**src/rtl/alu_op_arbiter.sv**
```systemverilog
// alu_op_arbiter: per-channel operand FIFOs drained round-robin into one
// registered, channel-tagged valid/ready output stage in front of the ALU.
module alu_op_arbiter #(
    parameter int DATA_W   = 8,
    parameter int OP_W     = 4,
    parameter int CHANNELS = 2,
    parameter int DEPTH    = 4,
    parameter int TAG_W    = (CHANNELS > 1) ? $clog2(CHANNELS) : 1,
    parameter int LVL_W    = $clog2(DEPTH + 1)
) (
    input  logic                       clk,
    input  logic                       rst,
    input  logic [CHANNELS-1:0]        req_valid,
    output logic [CHANNELS-1:0]        req_ready,
    input  logic [CHANNELS*DATA_W-1:0] req_a,
    input  logic [CHANNELS*DATA_W-1:0] req_b,
    input  logic [CHANNELS*OP_W-1:0]   req_op,
    output logic                       alu_valid,
    input  logic                       alu_ready,
    output logic [DATA_W-1:0]          alu_a,
    output logic [DATA_W-1:0]          alu_b,
    output logic [OP_W-1:0]            alu_op,
    output logic [TAG_W-1:0]           alu_tag,
    output logic [CHANNELS*LVL_W-1:0]  level,
    output logic [CHANNELS-1:0]        overflow
);

    // DEPTH is a power of two, so the pointer is index bits plus one wrap bit.
    localparam int IDX_W = $clog2(DEPTH);
    localparam logic [TAG_W-1:0] LAST_CH = TAG_W'(CHANNELS - 1);

    logic [CHANNELS-1:0] nonempty;
    logic [CHANNELS-1:0] full;
    logic [CHANNELS-1:0] push;
    logic [CHANNELS-1:0] pop;

    logic [DATA_W-1:0] head_a  [CHANNELS];
    logic [DATA_W-1:0] head_b  [CHANNELS];
    logic [OP_W-1:0]   head_op [CHANNELS];

    logic [TAG_W-1:0]  rr_reg;
    logic [TAG_W-1:0]  rr_next;
    logic [TAG_W-1:0]  grant;
    logic              load;

    logic              alu_valid_reg;
    logic [DATA_W-1:0] alu_a_reg;
    logic [DATA_W-1:0] alu_b_reg;
    logic [OP_W-1:0]   alu_op_reg;
    logic [TAG_W-1:0]  alu_tag_reg;

    for (genvar gi = 0; gi < CHANNELS; gi++) begin : g_ch
        logic [DATA_W-1:0] mem_a  [DEPTH];
        logic [DATA_W-1:0] mem_b  [DEPTH];
        logic [OP_W-1:0]   mem_op [DEPTH];
        logic [LVL_W-1:0]  wr_ptr_reg;
        logic [LVL_W-1:0]  rd_ptr_reg;
        logic              ovf_reg;
        logic [IDX_W-1:0]  wr_idx;
        logic [IDX_W-1:0]  rd_idx;

        assign wr_idx = wr_ptr_reg[IDX_W-1:0];
        assign rd_idx = rd_ptr_reg[IDX_W-1:0];

        // Readiness depends only on registered pointers: a full FIFO refuses
        // a push even when it is being popped on the same edge.
        assign full[gi]     = (wr_idx == rd_idx) &&
                              (wr_ptr_reg[LVL_W-1] != rd_ptr_reg[LVL_W-1]);
        assign nonempty[gi] = (wr_ptr_reg != rd_ptr_reg);
        assign push[gi]     = req_valid[gi] & ~full[gi];

        assign req_ready[gi]                 = ~full[gi];
        assign level[gi*LVL_W +: LVL_W]      = wr_ptr_reg - rd_ptr_reg;
        assign overflow[gi]                  = ovf_reg;

        // Head entry is read combinationally; the output register captures it.
        assign head_a[gi]  = mem_a[rd_idx];
        assign head_b[gi]  = mem_b[rd_idx];
        assign head_op[gi] = mem_op[rd_idx];

        // Pointer advance and sticky overflow flag for this channel.
        always_ff @(posedge clk) begin
            if (rst) begin
                wr_ptr_reg <= '0;
                rd_ptr_reg <= '0;
                ovf_reg    <= 1'b0;
            end else begin
                if (push[gi]) begin
                    wr_ptr_reg <= wr_ptr_reg + LVL_W'(1);
                end
                if (pop[gi]) begin
                    rd_ptr_reg <= rd_ptr_reg + LVL_W'(1);
                end
                if (req_valid[gi] && full[gi]) begin
                    ovf_reg <= 1'b1;
                end
            end
        end

        // Storage write; contents need no reset since pointers gate visibility.
        always_ff @(posedge clk) begin
            if (push[gi]) begin
                mem_a[wr_idx]  <= req_a[gi*DATA_W +: DATA_W];
                mem_b[wr_idx]  <= req_b[gi*DATA_W +: DATA_W];
                mem_op[wr_idx] <= req_op[gi*OP_W +: OP_W];
            end
        end
    end

    // Round-robin grant: lowest non-empty channel at or after rr, else the
    // lowest non-empty channel overall (wrap-around).
    always_comb begin
        grant = '0;
        for (int c = CHANNELS - 1; c >= 0; c--) begin
            if (nonempty[c]) begin
                grant = TAG_W'(c);
            end
        end
        for (int c = CHANNELS - 1; c >= 0; c--) begin
            if (nonempty[c] && (c >= int'(rr_reg))) begin
                grant = TAG_W'(c);
            end
        end
    end

    // Load when the output slot is free or being consumed, and pop the winner.
    always_comb begin
        load    = (~alu_valid_reg | alu_ready) & (|nonempty);
        rr_next = (grant == LAST_CH) ? '0 : grant + TAG_W'(1);
        pop     = '0;
        if (load) begin
            pop[grant] = 1'b1;
        end
    end

    // Output stage and round-robin pointer; held stable while stalled.
    always_ff @(posedge clk) begin
        if (rst) begin
            alu_valid_reg <= 1'b0;
            alu_a_reg     <= '0;
            alu_b_reg     <= '0;
            alu_op_reg    <= '0;
            alu_tag_reg   <= '0;
            rr_reg        <= '0;
        end else if (load) begin
            alu_valid_reg <= 1'b1;
            alu_a_reg     <= head_a[grant];
            alu_b_reg     <= head_b[grant];
            alu_op_reg    <= head_op[grant];
            alu_tag_reg   <= grant;
            rr_reg        <= rr_next;
        end else if (alu_ready) begin
            alu_valid_reg <= 1'b0;
        end
    end

    assign alu_valid = alu_valid_reg;
    assign alu_a     = alu_a_reg;
    assign alu_b     = alu_b_reg;
    assign alu_op    = alu_op_reg;
    assign alu_tag   = alu_tag_reg;

endmodule

```
**config.mk**
```make
export PLATFORM = asap7
export DESIGN_NAME = alu_op_arbiter
export DESIGN_NICKNAME = d
export VERILOG_FILES = /design/src/rtl/alu_op_arbiter.sv
export SDC_FILE = /design/constraint.sdc
export NUM_CORES = 1
export LEC_CHECK = 0
export BUFFER_PORTS_ARGS = -buffer_cell BUFx2_ASAP7_75t_R
export CAP_MARGIN = 25
export CORE_MARGIN = 0.75
export CORE_UTILIZATION = 48
export CORNER = BC
export DETAILED_ROUTE_END_ITERATION = 10
export PLACE_DENSITY = 0.7
export SKIP_CTS_REPAIR_TIMING = 1
export SLEW_MARGIN = 20
export SYNTH_ARGS = -nofsm -noshare
export SYNTH_HDL_FRONTEND = slang
export SYNTH_SLANG_ARGS = --single-unit
export TNS_END_PERCENT = 100
```
**constraint.sdc**
```tcl
# times in ps, capacitances in fF
create_clock -name clk -period 230 [get_ports clk]
set_clock_uncertainty 20 [all_clocks]
set_input_delay 23 -clock clk [delete_from_list [all_inputs] [get_ports clk]]
set_output_delay 23 -clock clk [all_outputs]
set_load 1 [all_outputs]
```
==> impl_results.md, run 1 <==
- 1st-iter DRT viols: 178
- Largest family of logic cells by synthesized area: compound AO/OA/AOI/OAI gates
- Crit path arrival time: ~220 ps
- Yosys warns: 1
- Fillcell total: 1416
- Worst setup EP type: output port
- M2 Wirelength: 1.031 mm
- Crit path top cell by count: BUFx3
- Worst Path Required: approximately 190 ps
- WL final: roughly 2.5 mm
- Port Buffers: 76
- #FFs+latches synth: 201
- Final Instance Area: 163.1 µm²
- DRC viols: 0
- IO Count: 77
- Actual slew at the worst max-slew pin: between 90 and 100 ps
- Critical path launch point type: register
- First-pass GRT wire length: about 3.7 mm
- Max-slew violation total from the final report: 0
- CP delay by family, top: flip-flops
- Switching Share: ~30%
- Slew margin rel.: 69.67%
- Post-synth top area share: 44.18%
- Syn_nets: 1086
- Later-pin clock latency in the skew report: 73 ps
- Unrepaired setup endpoints after global routing: yes
- Adder-cell area share of the yosys netlist: less than 1%
- Gate Count Post-Synth: 1039
- Reg clk slew, reported paths: 13 ps
- Pin count of the biggest net entering global routing: 49
- Critical path's slowest cell: DFFHQNx1
- DP Worst Slack: 8.148 ps
- Clock Tree Root: BUFx4
- Logic gate share of total power: 37.4%
- Buffers plus inverters on the worst setup path: 3
- Die X: 18.12 µm
- P_leak: 101.5 nW
- Max Clk Rate: 3.847 GHz
- Number of nets in the final layout: about 1400
- Drt wl/cell: 1.681 µm
- Synthesized cell area: 132.7 µm²
- Hold Path Class: in -> reg
- P_sw: 1.616 mW
- Grt ovf: 0
- Synth area leader: DFFHQNx1
- Final antenna-violating net count: 0
- Syn avg cell area: approximately 0.13 µm²
- Drt via density: 6.444
- Minimum clock period: roughly 260 ps
- Status: finished, violations left
- Worst VDD drop: 11.54 mV
- Internal: 3.787 mW
- Reg power frac: 43.9%
- Ant diodes: 0
- Cells along the critical path: BUFx3 -> INVx3 -> OR2x2 -> FAx1 -> XNOR2x2 -> BUFx3
- Worst-case clock buffer depth: 3
- RePlAce Congestion: 0.5448
- Crit-path max cell delay: 41 ps
- Worst setup margin: -29.92 ps
- Wire length on M3: 1.218 mm
- Final hold violations: 0
- Num CTS Buffers: 24
- Final Power: between 5 and 6 mW
- Post-synthesis compound-gate area fraction: 25.56%
- DP HPWL: 1.616 mm
- Die Y: 18.12 µm
- Crit-path max FO: 5
- Die area: 328.5 µm²
- Largest regs: g_ch.mem_a (64), g_ch.mem_b (64), g_ch.mem_op (32)
- Initial Util: slightly below 50%
- Failing checks: negative setup slack
- Setup violations, final: 75
- Fraction of layout cells with a size suffix above 1: 46.38%
- Sum Neg Setup Slack: -505.3 ps
- Final worst-path cycle share: 113.0%
- Clk pwr share: 18.7%
- Area contributors post-synth: DFFHQNx1 44%, NAND2x1 8.3%, NOR2x1 8.0%
- Post-Layout Cell Count: 1474
- Power Dens Cells: roughly 33000 mW/mm²
- Ys flop type: DFFHQNx1
- Placed Area: 140.1 µm²
- Simple-gate area share of the yosys netlist: between 10% and 20%
- DR pass1 iterations: 4
- DR top layer: M5
- Vias in the first global route: 7742
- Post-synthesis xor/xnor area fraction: 2.077%
- Area growth from synthesis to layout: 22.97%
- Ys async rst share: 0%
- CTS tree: built
- Total GRT Usage: 8.573%
- Vias: 9498
- Htree depth: 1
- Site row count: 61
- Synth unique cells: 33
- Register area share after synthesis: between 40% and 50%
- Max cap viols: 0
- M4 routed WL: approximately 160 µm
- Placed Instances: 1203
- CTS Sinks: 201
- Fin Hold WS: 1.982 ps
- CP Class: reg -> out
- Core Area: roughly 270 µm²
- Core Util, Final: 59.75%
-- cells in the final DEF (no fill, tap or decap), types with 9 or more instances in the layout --
| cell type | count |
|---|---|
| NOR2x1 | 121 |
| OA211x2 | 43 |
| BUFx3 | 41 |
| DFFHQNx1 | 199 |
| INVx1 | 116 |
| OA21x2 | 83 |
| BUFx2 | 301 |
| NAND2x1 | 125 |
| BUFx6f | 17 |
| AND2x2 | 9 |
| AO21x1 | 112 |
| AO32x1 | 20 |
| AO21x2 | 70 |
| BUFx8 | 22 |
-- cells in the mapped netlist (2+ instances only) --
master    count
AOI21x1       2
AO32x1       20
XOR2x2        7
XNOR2x1       2
AND4x1        2
OAI21x1       2
AND2x2        9
BUFx2        52
OR2x2         3
AO21x1      113
OR3x1         9
INVx1       118
AO21x2       69
BUFx6f        8
BUFx3        17
FAx1          2
OR4x1         2
NAND2x1     126
AND3x1        7
XNOR2x2       8
OA211x2      43
AND4x2        2
NOR2x1      122
DFFHQNx1    201
AO221x1       2
OA21x2       83
INVx2         2
-- power groups by stage --
stage | combinational (mW) | sequential [mW] | clock, mW
4_1_cts | 1.90 | 2.37 | 1.03
6_report | 2.02 | 2.37 | 1.01
5_1_grt | 2.12 | 2.40 | 1.06
2_1_floorplan | 1.60 | 2.33 | 0
3_5_place_dp | 1.89 | 2.41 | 0
3_3_place_gp | 1.88 | 2.41 | 0
-- worst register-to-register path: stages, from the launching register on --
cell and delay [ps]:
DFFHQNx1 41, BUFx3 16, XNOR2x2 28, AND3x4 22, BUFx3 17, OR4x1 33, BUFx3 29, NAND2x1 14
OA21x2 16
-- routing by layer --
layer | vias up | global-route usage [%]
M5 | 0 | 1.745
M4 | 86 | 1.673
M2 | 5067 | 21.03
M3 | 366 | 17.43
M6 | 0 | 0
M1 | 3979 | -
M7 | - | 0
-- cell families (layout without fill, tap and decap cells) --
group                    Yosys count  after routing
AO/OA/AOI/OAI                    336            336
AND/OR/NAND/NOR                  285            285
flip-flops                       201            201
buffers and inverters            198            511
XOR/XNOR                          17             17
adder cells (fa/ha/maj)            2              2
-- cell type report --
type                    count  area [µm²]  area share [%]
clock inverters             1     0.07290         0.04469
clock buffers              41       5.365           3.289
repair buffers            348       27.56           16.89
multi-input cells         640       62.49           38.31
inverters                 121       5.453           3.343
flip-flops and latches    201       58.64           35.95
well taps                 122       3.558           2.181
-- worst paths after layout --
| check | from | end | slack (ps) | cells past startpoint |
|---|---|---|---|---|
| min reg2reg | g_ch[0].mem_op[3][1] | g_ch[0].mem_op[3][1] | 25 | 2 |
| min | req_b[6] | g_ch[0].mem_b[3][6] | 2 | 6 |
| max | g_ch[1].wr_ptr_reg[0] | level[5] | -30 | 6 |
| max reg2reg | g_ch[1].wr_ptr_reg[0] | g_ch[1].mem_a[3][6] | -13 | 8 |
No activity file was read; power rests on OpenSTA's default activity.
==> inputs of run 2 (changes only) <==
--- a/config.mk
+++ b/config.mk
@@ -7,11 +7,11 @@
 export LEC_CHECK = 0
 export BUFFER_PORTS_ARGS = -buffer_cell BUFx2_ASAP7_75t_R
 export CAP_MARGIN = 25
-export CORE_MARGIN = 0.75
+export CORE_MARGIN = 1
 export CORE_UTILIZATION = 48
 export CORNER = BC
 export DETAILED_ROUTE_END_ITERATION = 10
-export PLACE_DENSITY = 0.7
+export PLACE_DENSITY = 0.68
 export SKIP_CTS_REPAIR_TIMING = 1
 export SLEW_MARGIN = 20
 export SYNTH_ARGS = -nofsm -noshare
==> constraint.sdc (replaced) <==
# times in ps, capacitances in fF
create_clock -name clk -period 241 [get_ports clk]
set_clock_uncertainty 20 [all_clocks]
set_input_delay 24.1 -clock clk [delete_from_list [all_inputs] [get_ports clk]]
set_output_delay 24.1 -clock clk [all_outputs]
set_load 1 [all_outputs]
==> run 2 against run 1 <==
  * Clock-buffer cell count grew 2
  * Global-route usage shrank 0.33 points
  * Worst setup slack gained 15 ps
  * Sequential power shrank 4%
  * Highest routed layer unchanged
  * Register-to-register slack gained 18 ps
  * Sequential cell count is the same
  * Cell area grew 0.23%
  * Routed wire length grew 1.5%
  * Critical endpoint unchanged
  * Hold slack gained 1.8 ps
  * Critical path type unchanged
  * Total power shrank 2.6%
  * Core utilization grew 0.14 points
  * The run still ends with negative setup slack unresolved
  * Via count shrank 0.94%
==> impl_results.md, run 2 (synthesis results as in run 1) <==
- Later-pin clock latency in the skew report: 71 ps
- Drt via density: 6.366
- Ant diodes: 0
- M2 Wirelength: 1.077 mm
- M4 routed WL: 159 µm
- Wire length on M3: 1.207 mm
- CTS Sinks: roughly 200
- DR pass1 iterations: 4
- Drt wl/cell: 1.702 µm
- Critical path's slowest cell: DFFHQNx1
- Placed Instances: 1205
- Grt ovf: 0
- FF-to-FF Start: g_ch[0].wr_ptr_reg[0]
- Vias: 9409
- Fillcell total: 1496
- Unrepaired setup endpoints after global routing: yes
- Placed Area: 140.0 µm²
- Crit path arrival time: roughly 210 ps
- Setup violations, final: 4
- CP delay by family, top: flip-flops
- Hold Path Origin: req_b[3]
- IO Count: 77
- Final worst-path cycle share: 106.1%
- Most common cell after layout, fill and taps aside: BUFx2
- Register area: 58.66 µm²
- Max Clk Rate: around 4 GHz
- Core Area: approximately 270 µm²
- Slew margin rel.: between 70% and 80%
- Die X: 18.62 µm
- Max-slew violation total from the final report: 0
- RR Endpoint: alu_a[6]
- Pin count of the biggest net entering global routing: 37
- Critical path launch point type: register
- Final hold violations: 0
- Worst setup EP type: output port
- Area growth from synthesis to layout: 23.26%
- Actual slew at the worst max-slew pin: 94.69 ps
- Final antenna-violating net count: 0
- Final Power: 5.265 mW
- Worst VDD drop: about 15 mV
- First-pass GRT wire length: 3.764 mm
- Reg2Reg Setup Slack: about 5.5 ps
- Worst Path Required: 197 ps
- Power Dens Cells: 32200 mW/mm²
- DP HPWL: around 1.6 mm
- Crit path top cell by count: BUFx3
- Hold Crit Depth: 6
- Htree depth: 1
- Reg clk slew, reported paths: 12 ps
- Post-Layout Cell Count: 1478
- Clock Tree Root: BUFx4
- Failing checks: negative setup slack
- DRC viols: 0
- Cells along the critical path: BUFx3 -> INVx1 -> FAx1 -> XNOR2x2 -> BUFx3
- Hold Path Class: in -> reg
- 1st-iter DRT viols: 207
- Status: finished, violations left
- CP Class: reg -> out
- Die Y: 18.62 µm
- Crit-path max FO: 6
- P_leak: 101.6 nW
- Initial Util: 48.59%
- Site row count: ~60
- Max cap viols: 0
- Most frequent cells in the layout: 298 x BUFx2, 198 x DFFHQNx1, 126 x NAND2x1
- Worst hold endpoint: g_ch[0].mem_b[3][3]
- Number of nets in the final layout: 1386
- Worst-case clock buffer depth: 3
- Worst setup margin: -14.65 ps
- Buffers plus inverters on the worst setup path: 3
- Total GRT Usage: just over 8%
- Final Instance Area: 163.5 µm²
- Vias in the first global route: 7703
- Minimum clock period: ~260 ps
- CTS tree: built
- RePlAce Congestion: roughly 0.56
- Crit-path max cell delay: approximately 47 ps
- Port Buffers: 76
- Die area: 346.9 µm²
- Worst reg-to-reg path cell count: 7
- Multi-input gate area: 62.36 µm²
- Num CTS Buffers: 24
- Largest regs: g_ch.mem_a (64), g_ch.mem_b (64), g_ch.mem_op (32)
- WL final: 2.515 mm
- Fraction of layout cells with a size suffix above 1: 46.46%
[run 2: layer usage]
metal,part of all wire (%),global-route usage (%),vias to the layer above
M1,-,-,3985
M2,43,20.65,4994
M3,48,16.09,350
M4,6.3,1.801,80
M5,2.8,1.838,0
M6,0,0,0
M7,0,0,-
[run 2: final cells by class]
| cell class | instances | share of cell area (%) |
|---|---|---|
| sequential | 201 | 35.87 |
| inverter | 121 | 3.335 |
| tap | 122 | 2.176 |
| clock buffer | 43 | 3.825 |
| multi-input combinational | 640 | 38.14 |
| timing repair buffer | 351 | 16.66 |
[run 2: worst reg2reg max path, stage delays in order (launching register included)]
cell	delay, ps
DFFHQNx1	40
BUFx3	16
XNOR2x1	21
INVx4	8
OR3x1	25
OA211x2	45
AO32x1	36
AO21x2	18
[run 2: worst max-delay path by stage]
stage | startpoint | end | slack, ps | cells past startpoint
final | g_ch[1].wr_ptr_reg[1] | level[5] | -15 | 5
after global routing | g_ch[1].wr_ptr_reg[0] | level[4] | -24 | 6
after CTS | g_ch[1].wr_ptr_reg[0] | level[5] | -30 | 6
after detailed placement | g_ch[0].rd_ptr_reg[0] | alu_a[6] | 13 | 6
after global placement | g_ch[0].rd_ptr_reg[0] | alu_a[2] | 15 | 6
after floorplan | g_ch[1].rd_ptr_reg[0] | g_ch[1].mem_b[3][0] | 14 | 7
[run 2: where the power goes]
part | internal [mW] | switching, mW | total, mW
logic | 1.10 | 0.811 | 1.91
clock network | 0.635 | 0.451 | 1.09
registers | 1.98 | 0.293 | 2.27
total | 3.71 | 1.55 | 5.26
[run 2: stage by stage]
stage	hold slack (ps)	setup WS [ps]	util, %	setup TNS [ps]
floorplan	7.680	13.89	-	0
global placement	21.24	15.35	51.29	0
detailed placement	21.33	12.74	51.29	0
CTS	-53.05	-30.04	53.58	-88.58
global route	1.167	-23.58	59.89	-75.82
finish	3.763	-14.65	59.89	-36.10
==> inputs of run 3 (changes only) <==
--- a/config.mk
+++ b/config.mk
@@ -11,7 +11,7 @@
 export CORE_UTILIZATION = 48
 export CORNER = BC
 export DETAILED_ROUTE_END_ITERATION = 10
-export PLACE_DENSITY = 0.68
+export PLACE_DENSITY = 0.64
 export SKIP_CTS_REPAIR_TIMING = 1
 export SLEW_MARGIN = 20
 export SYNTH_ARGS = -nofsm -noshare
==> run 3 against run 2 <==
  * The flow still finishes with violations (negative setup slack)
  * First-iteration DRC count down 18%
  * Sequential power hardly changed
  * Worst setup slack got worse by 7.7 ps
  * Largest power group unchanged
  * Core utilization is 0.21 points lower
  * Die area unchanged
  * Critical path type unchanged
==> impl_results.md, run 3 (synthesis results as in run 1) <==
- Slew margin rel.: 69.36%
- Grt ovf: 0
- Most common cell after layout, fill and taps aside: BUFx2
- Actual slew at the worst max-slew pin: 98.04 ps
- Crit-path max cell delay: just under 40 ps
- Vias: 9407
- Final Instance Area: 162.9 µm²
- Worst setup EP type: output port
- DP HPWL: 1.562 mm
- Crit path top cell by count: BUFx3
- Buffers plus inverters on the worst setup path: 4
- Status: finished, violations left
- Later-pin clock latency in the skew report: 72 ps
- Power Dens Cells: roughly 32000 mW/mm²
- Cells along the critical path: BUFx3 -> INVx3 -> OR2x2 -> FAx1 -> INVx1 -> BUFx3
- Clock Tree Root: BUFx4
- Failing checks: negative setup slack
- Drt wl/cell: 1.706 µm
- Final worst-path cycle share: 109.3%
- CP Class: reg -> out
- Most frequent cells in the layout: 294 x BUFx2, 197 x DFFHQNx1, 126 x NAND2x1
- Area growth from synthesis to layout: 22.82%
- Number of nets in the final layout: about 1400
- Fin Hold WS: 8.133 ps
- Worst VDD drop: 13.20 mV
- Ant diodes: 0
- Worst-case clock buffer depth: 3
- Crit-path max FO: 4
- Initial Util: 48.59%
- CTS Sinks: between 200 and 250
- Minimum clock period: approximately 260 ps
- DRC viols: 0
- DR pass1 iterations: 3
- Hold Crit Depth: 6
- 1st-iter DRT viols: ~170
- Pin count of the biggest net entering global routing: 57
- Max-slew violation total from the final report: 0
- Placed Area: ~140 µm²
- Site row count: 61
- Crit path arrival time: 219 ps
- Wire length on M3: 1.197 mm
- Core Util, Final: 59.67%
- Register area: slightly below 60 µm²
- P_leak: just over 100 nW
- Hold Path Class: in -> reg
- Largest regs: g_ch.mem_a (64), g_ch.mem_b (64), g_ch.mem_op (32)
- M4 routed WL: 120 µm
- Fraction of layout cells with a size suffix above 1: 45.94%
- Port Buffers: 76
- WL final: ~2.5 mm
- Die X: between 15 and 20 µm
- Drt via density: 6.421
- Worst Path Required: 197 ps
- Placed Instances: 1193
- Critical path launch point type: register
- Die Y: 18.62 µm
- Setup violations, final: 17
- Die area: 346.9 µm²
- Worst setup margin: -22.38 ps
- RR Endpoint: g_ch[0].mem_a[3][6]
- Final hold violations: 0
- First-pass GRT wire length: ~3.7 mm
- FF-to-FF Start: g_ch[0].wr_ptr_reg[0]
- CTS tree: built
- Hold Path Origin: req_valid[0]
- Number of cells on the critical path: 6
- CP delay by family, top: buffers and inverters
- Post-Layout Cell Count: 1465
- Reg2Reg Setup Slack: -7 ps
- Critical path's slowest cell: FAx1
- Core Area: 273.0 µm²
- IO Count: 77
- RePlAce Congestion: 0.5382
- Max Clk Rate: 3.797 GHz
- Htree depth: 1
- Worst hold endpoint: g_ch[0].mem_b[0][1]
- Multi-input gate area: slightly above 60 µm²
- Num CTS Buffers: 25
- M2 Wirelength: around 1.1 mm
- Reg clk slew, reported paths: 12 ps
- Fillcell total: approximately 1500
- Final antenna-violating net count: 0
- Total GRT Usage: ~8%
- Max cap viols: 0
- Worst reg-to-reg path cell count: 8
- Vias in the first global route: between 7000 and 8000
- Unrepaired setup endpoints after global routing: yes
[run 3: routing by layer]
metal	vias to the layer above	part of all wire, %	track usage (%)
M7	-	0	0
M3	289	48	15.85
M4	85	4.8	1.744
M2	5070	44	20.11
M5	0	3.3	1.933
M6	0	0	0
M1	3963	-	-
[run 3: cell type report]
cell class              count  share of cell area, %
well taps                 122                  2.183
flip-flops and latches    201                  36.01
clock inverters             1                0.04474
repair buffers            341                  16.29
inverters                 121                  3.356
clock buffers              39                  3.857
multi-input cells         640                  38.26
[run 3: tightest hold or removal path: stages]
cell	delay [ps]
BUFx2	10
BUFx2	12
BUFx2	14
AND4x2	17
BUFx3	16
AO21x2	17
[run 3: how the worst max path moves through the flow]
stage | from | endpoint | slack [ps]
floorplan | g_ch[1].rd_ptr_reg[0] | g_ch[1].mem_b[3][0] | 14
global placement | g_ch[0].rd_ptr_reg[0] | alu_a[4] | 14
CTS | g_ch[1].wr_ptr_reg[0] | level[4] | -34
finish | g_ch[1].wr_ptr_reg[0] | level[4] | -22
detailed placement | g_ch[0].rd_ptr_reg[0] | alu_a[6] | 12
global route | g_ch[1].wr_ptr_reg[0] | level[4] | -31
[run 3: per-stage QoR]
stage | total power [mW] | worst slack (ps) | setup TNS (ps)
2_1_floorplan | 3.749 | 13.89 | 0
3_3_place_gp | 4.082 | 13.80 | 0
3_5_place_dp | 4.088 | 11.53 | 0
4_1_cts | 5.190 | -34.03 | -107.9
5_1_grt | 5.447 | -30.70 | -173.2
6_report | 5.281 | -22.38 | -107.2
[run 3: power by group]
group | internal [mW] | leakage, nW | total [mW] | switching (mW)
clock network | 0.663 | 5.46 | 1.12 | 0.453
registers | 1.98 | 30.6 | 2.26 | 0.286
logic | 1.09 | 64.4 | 1.90 | 0.811
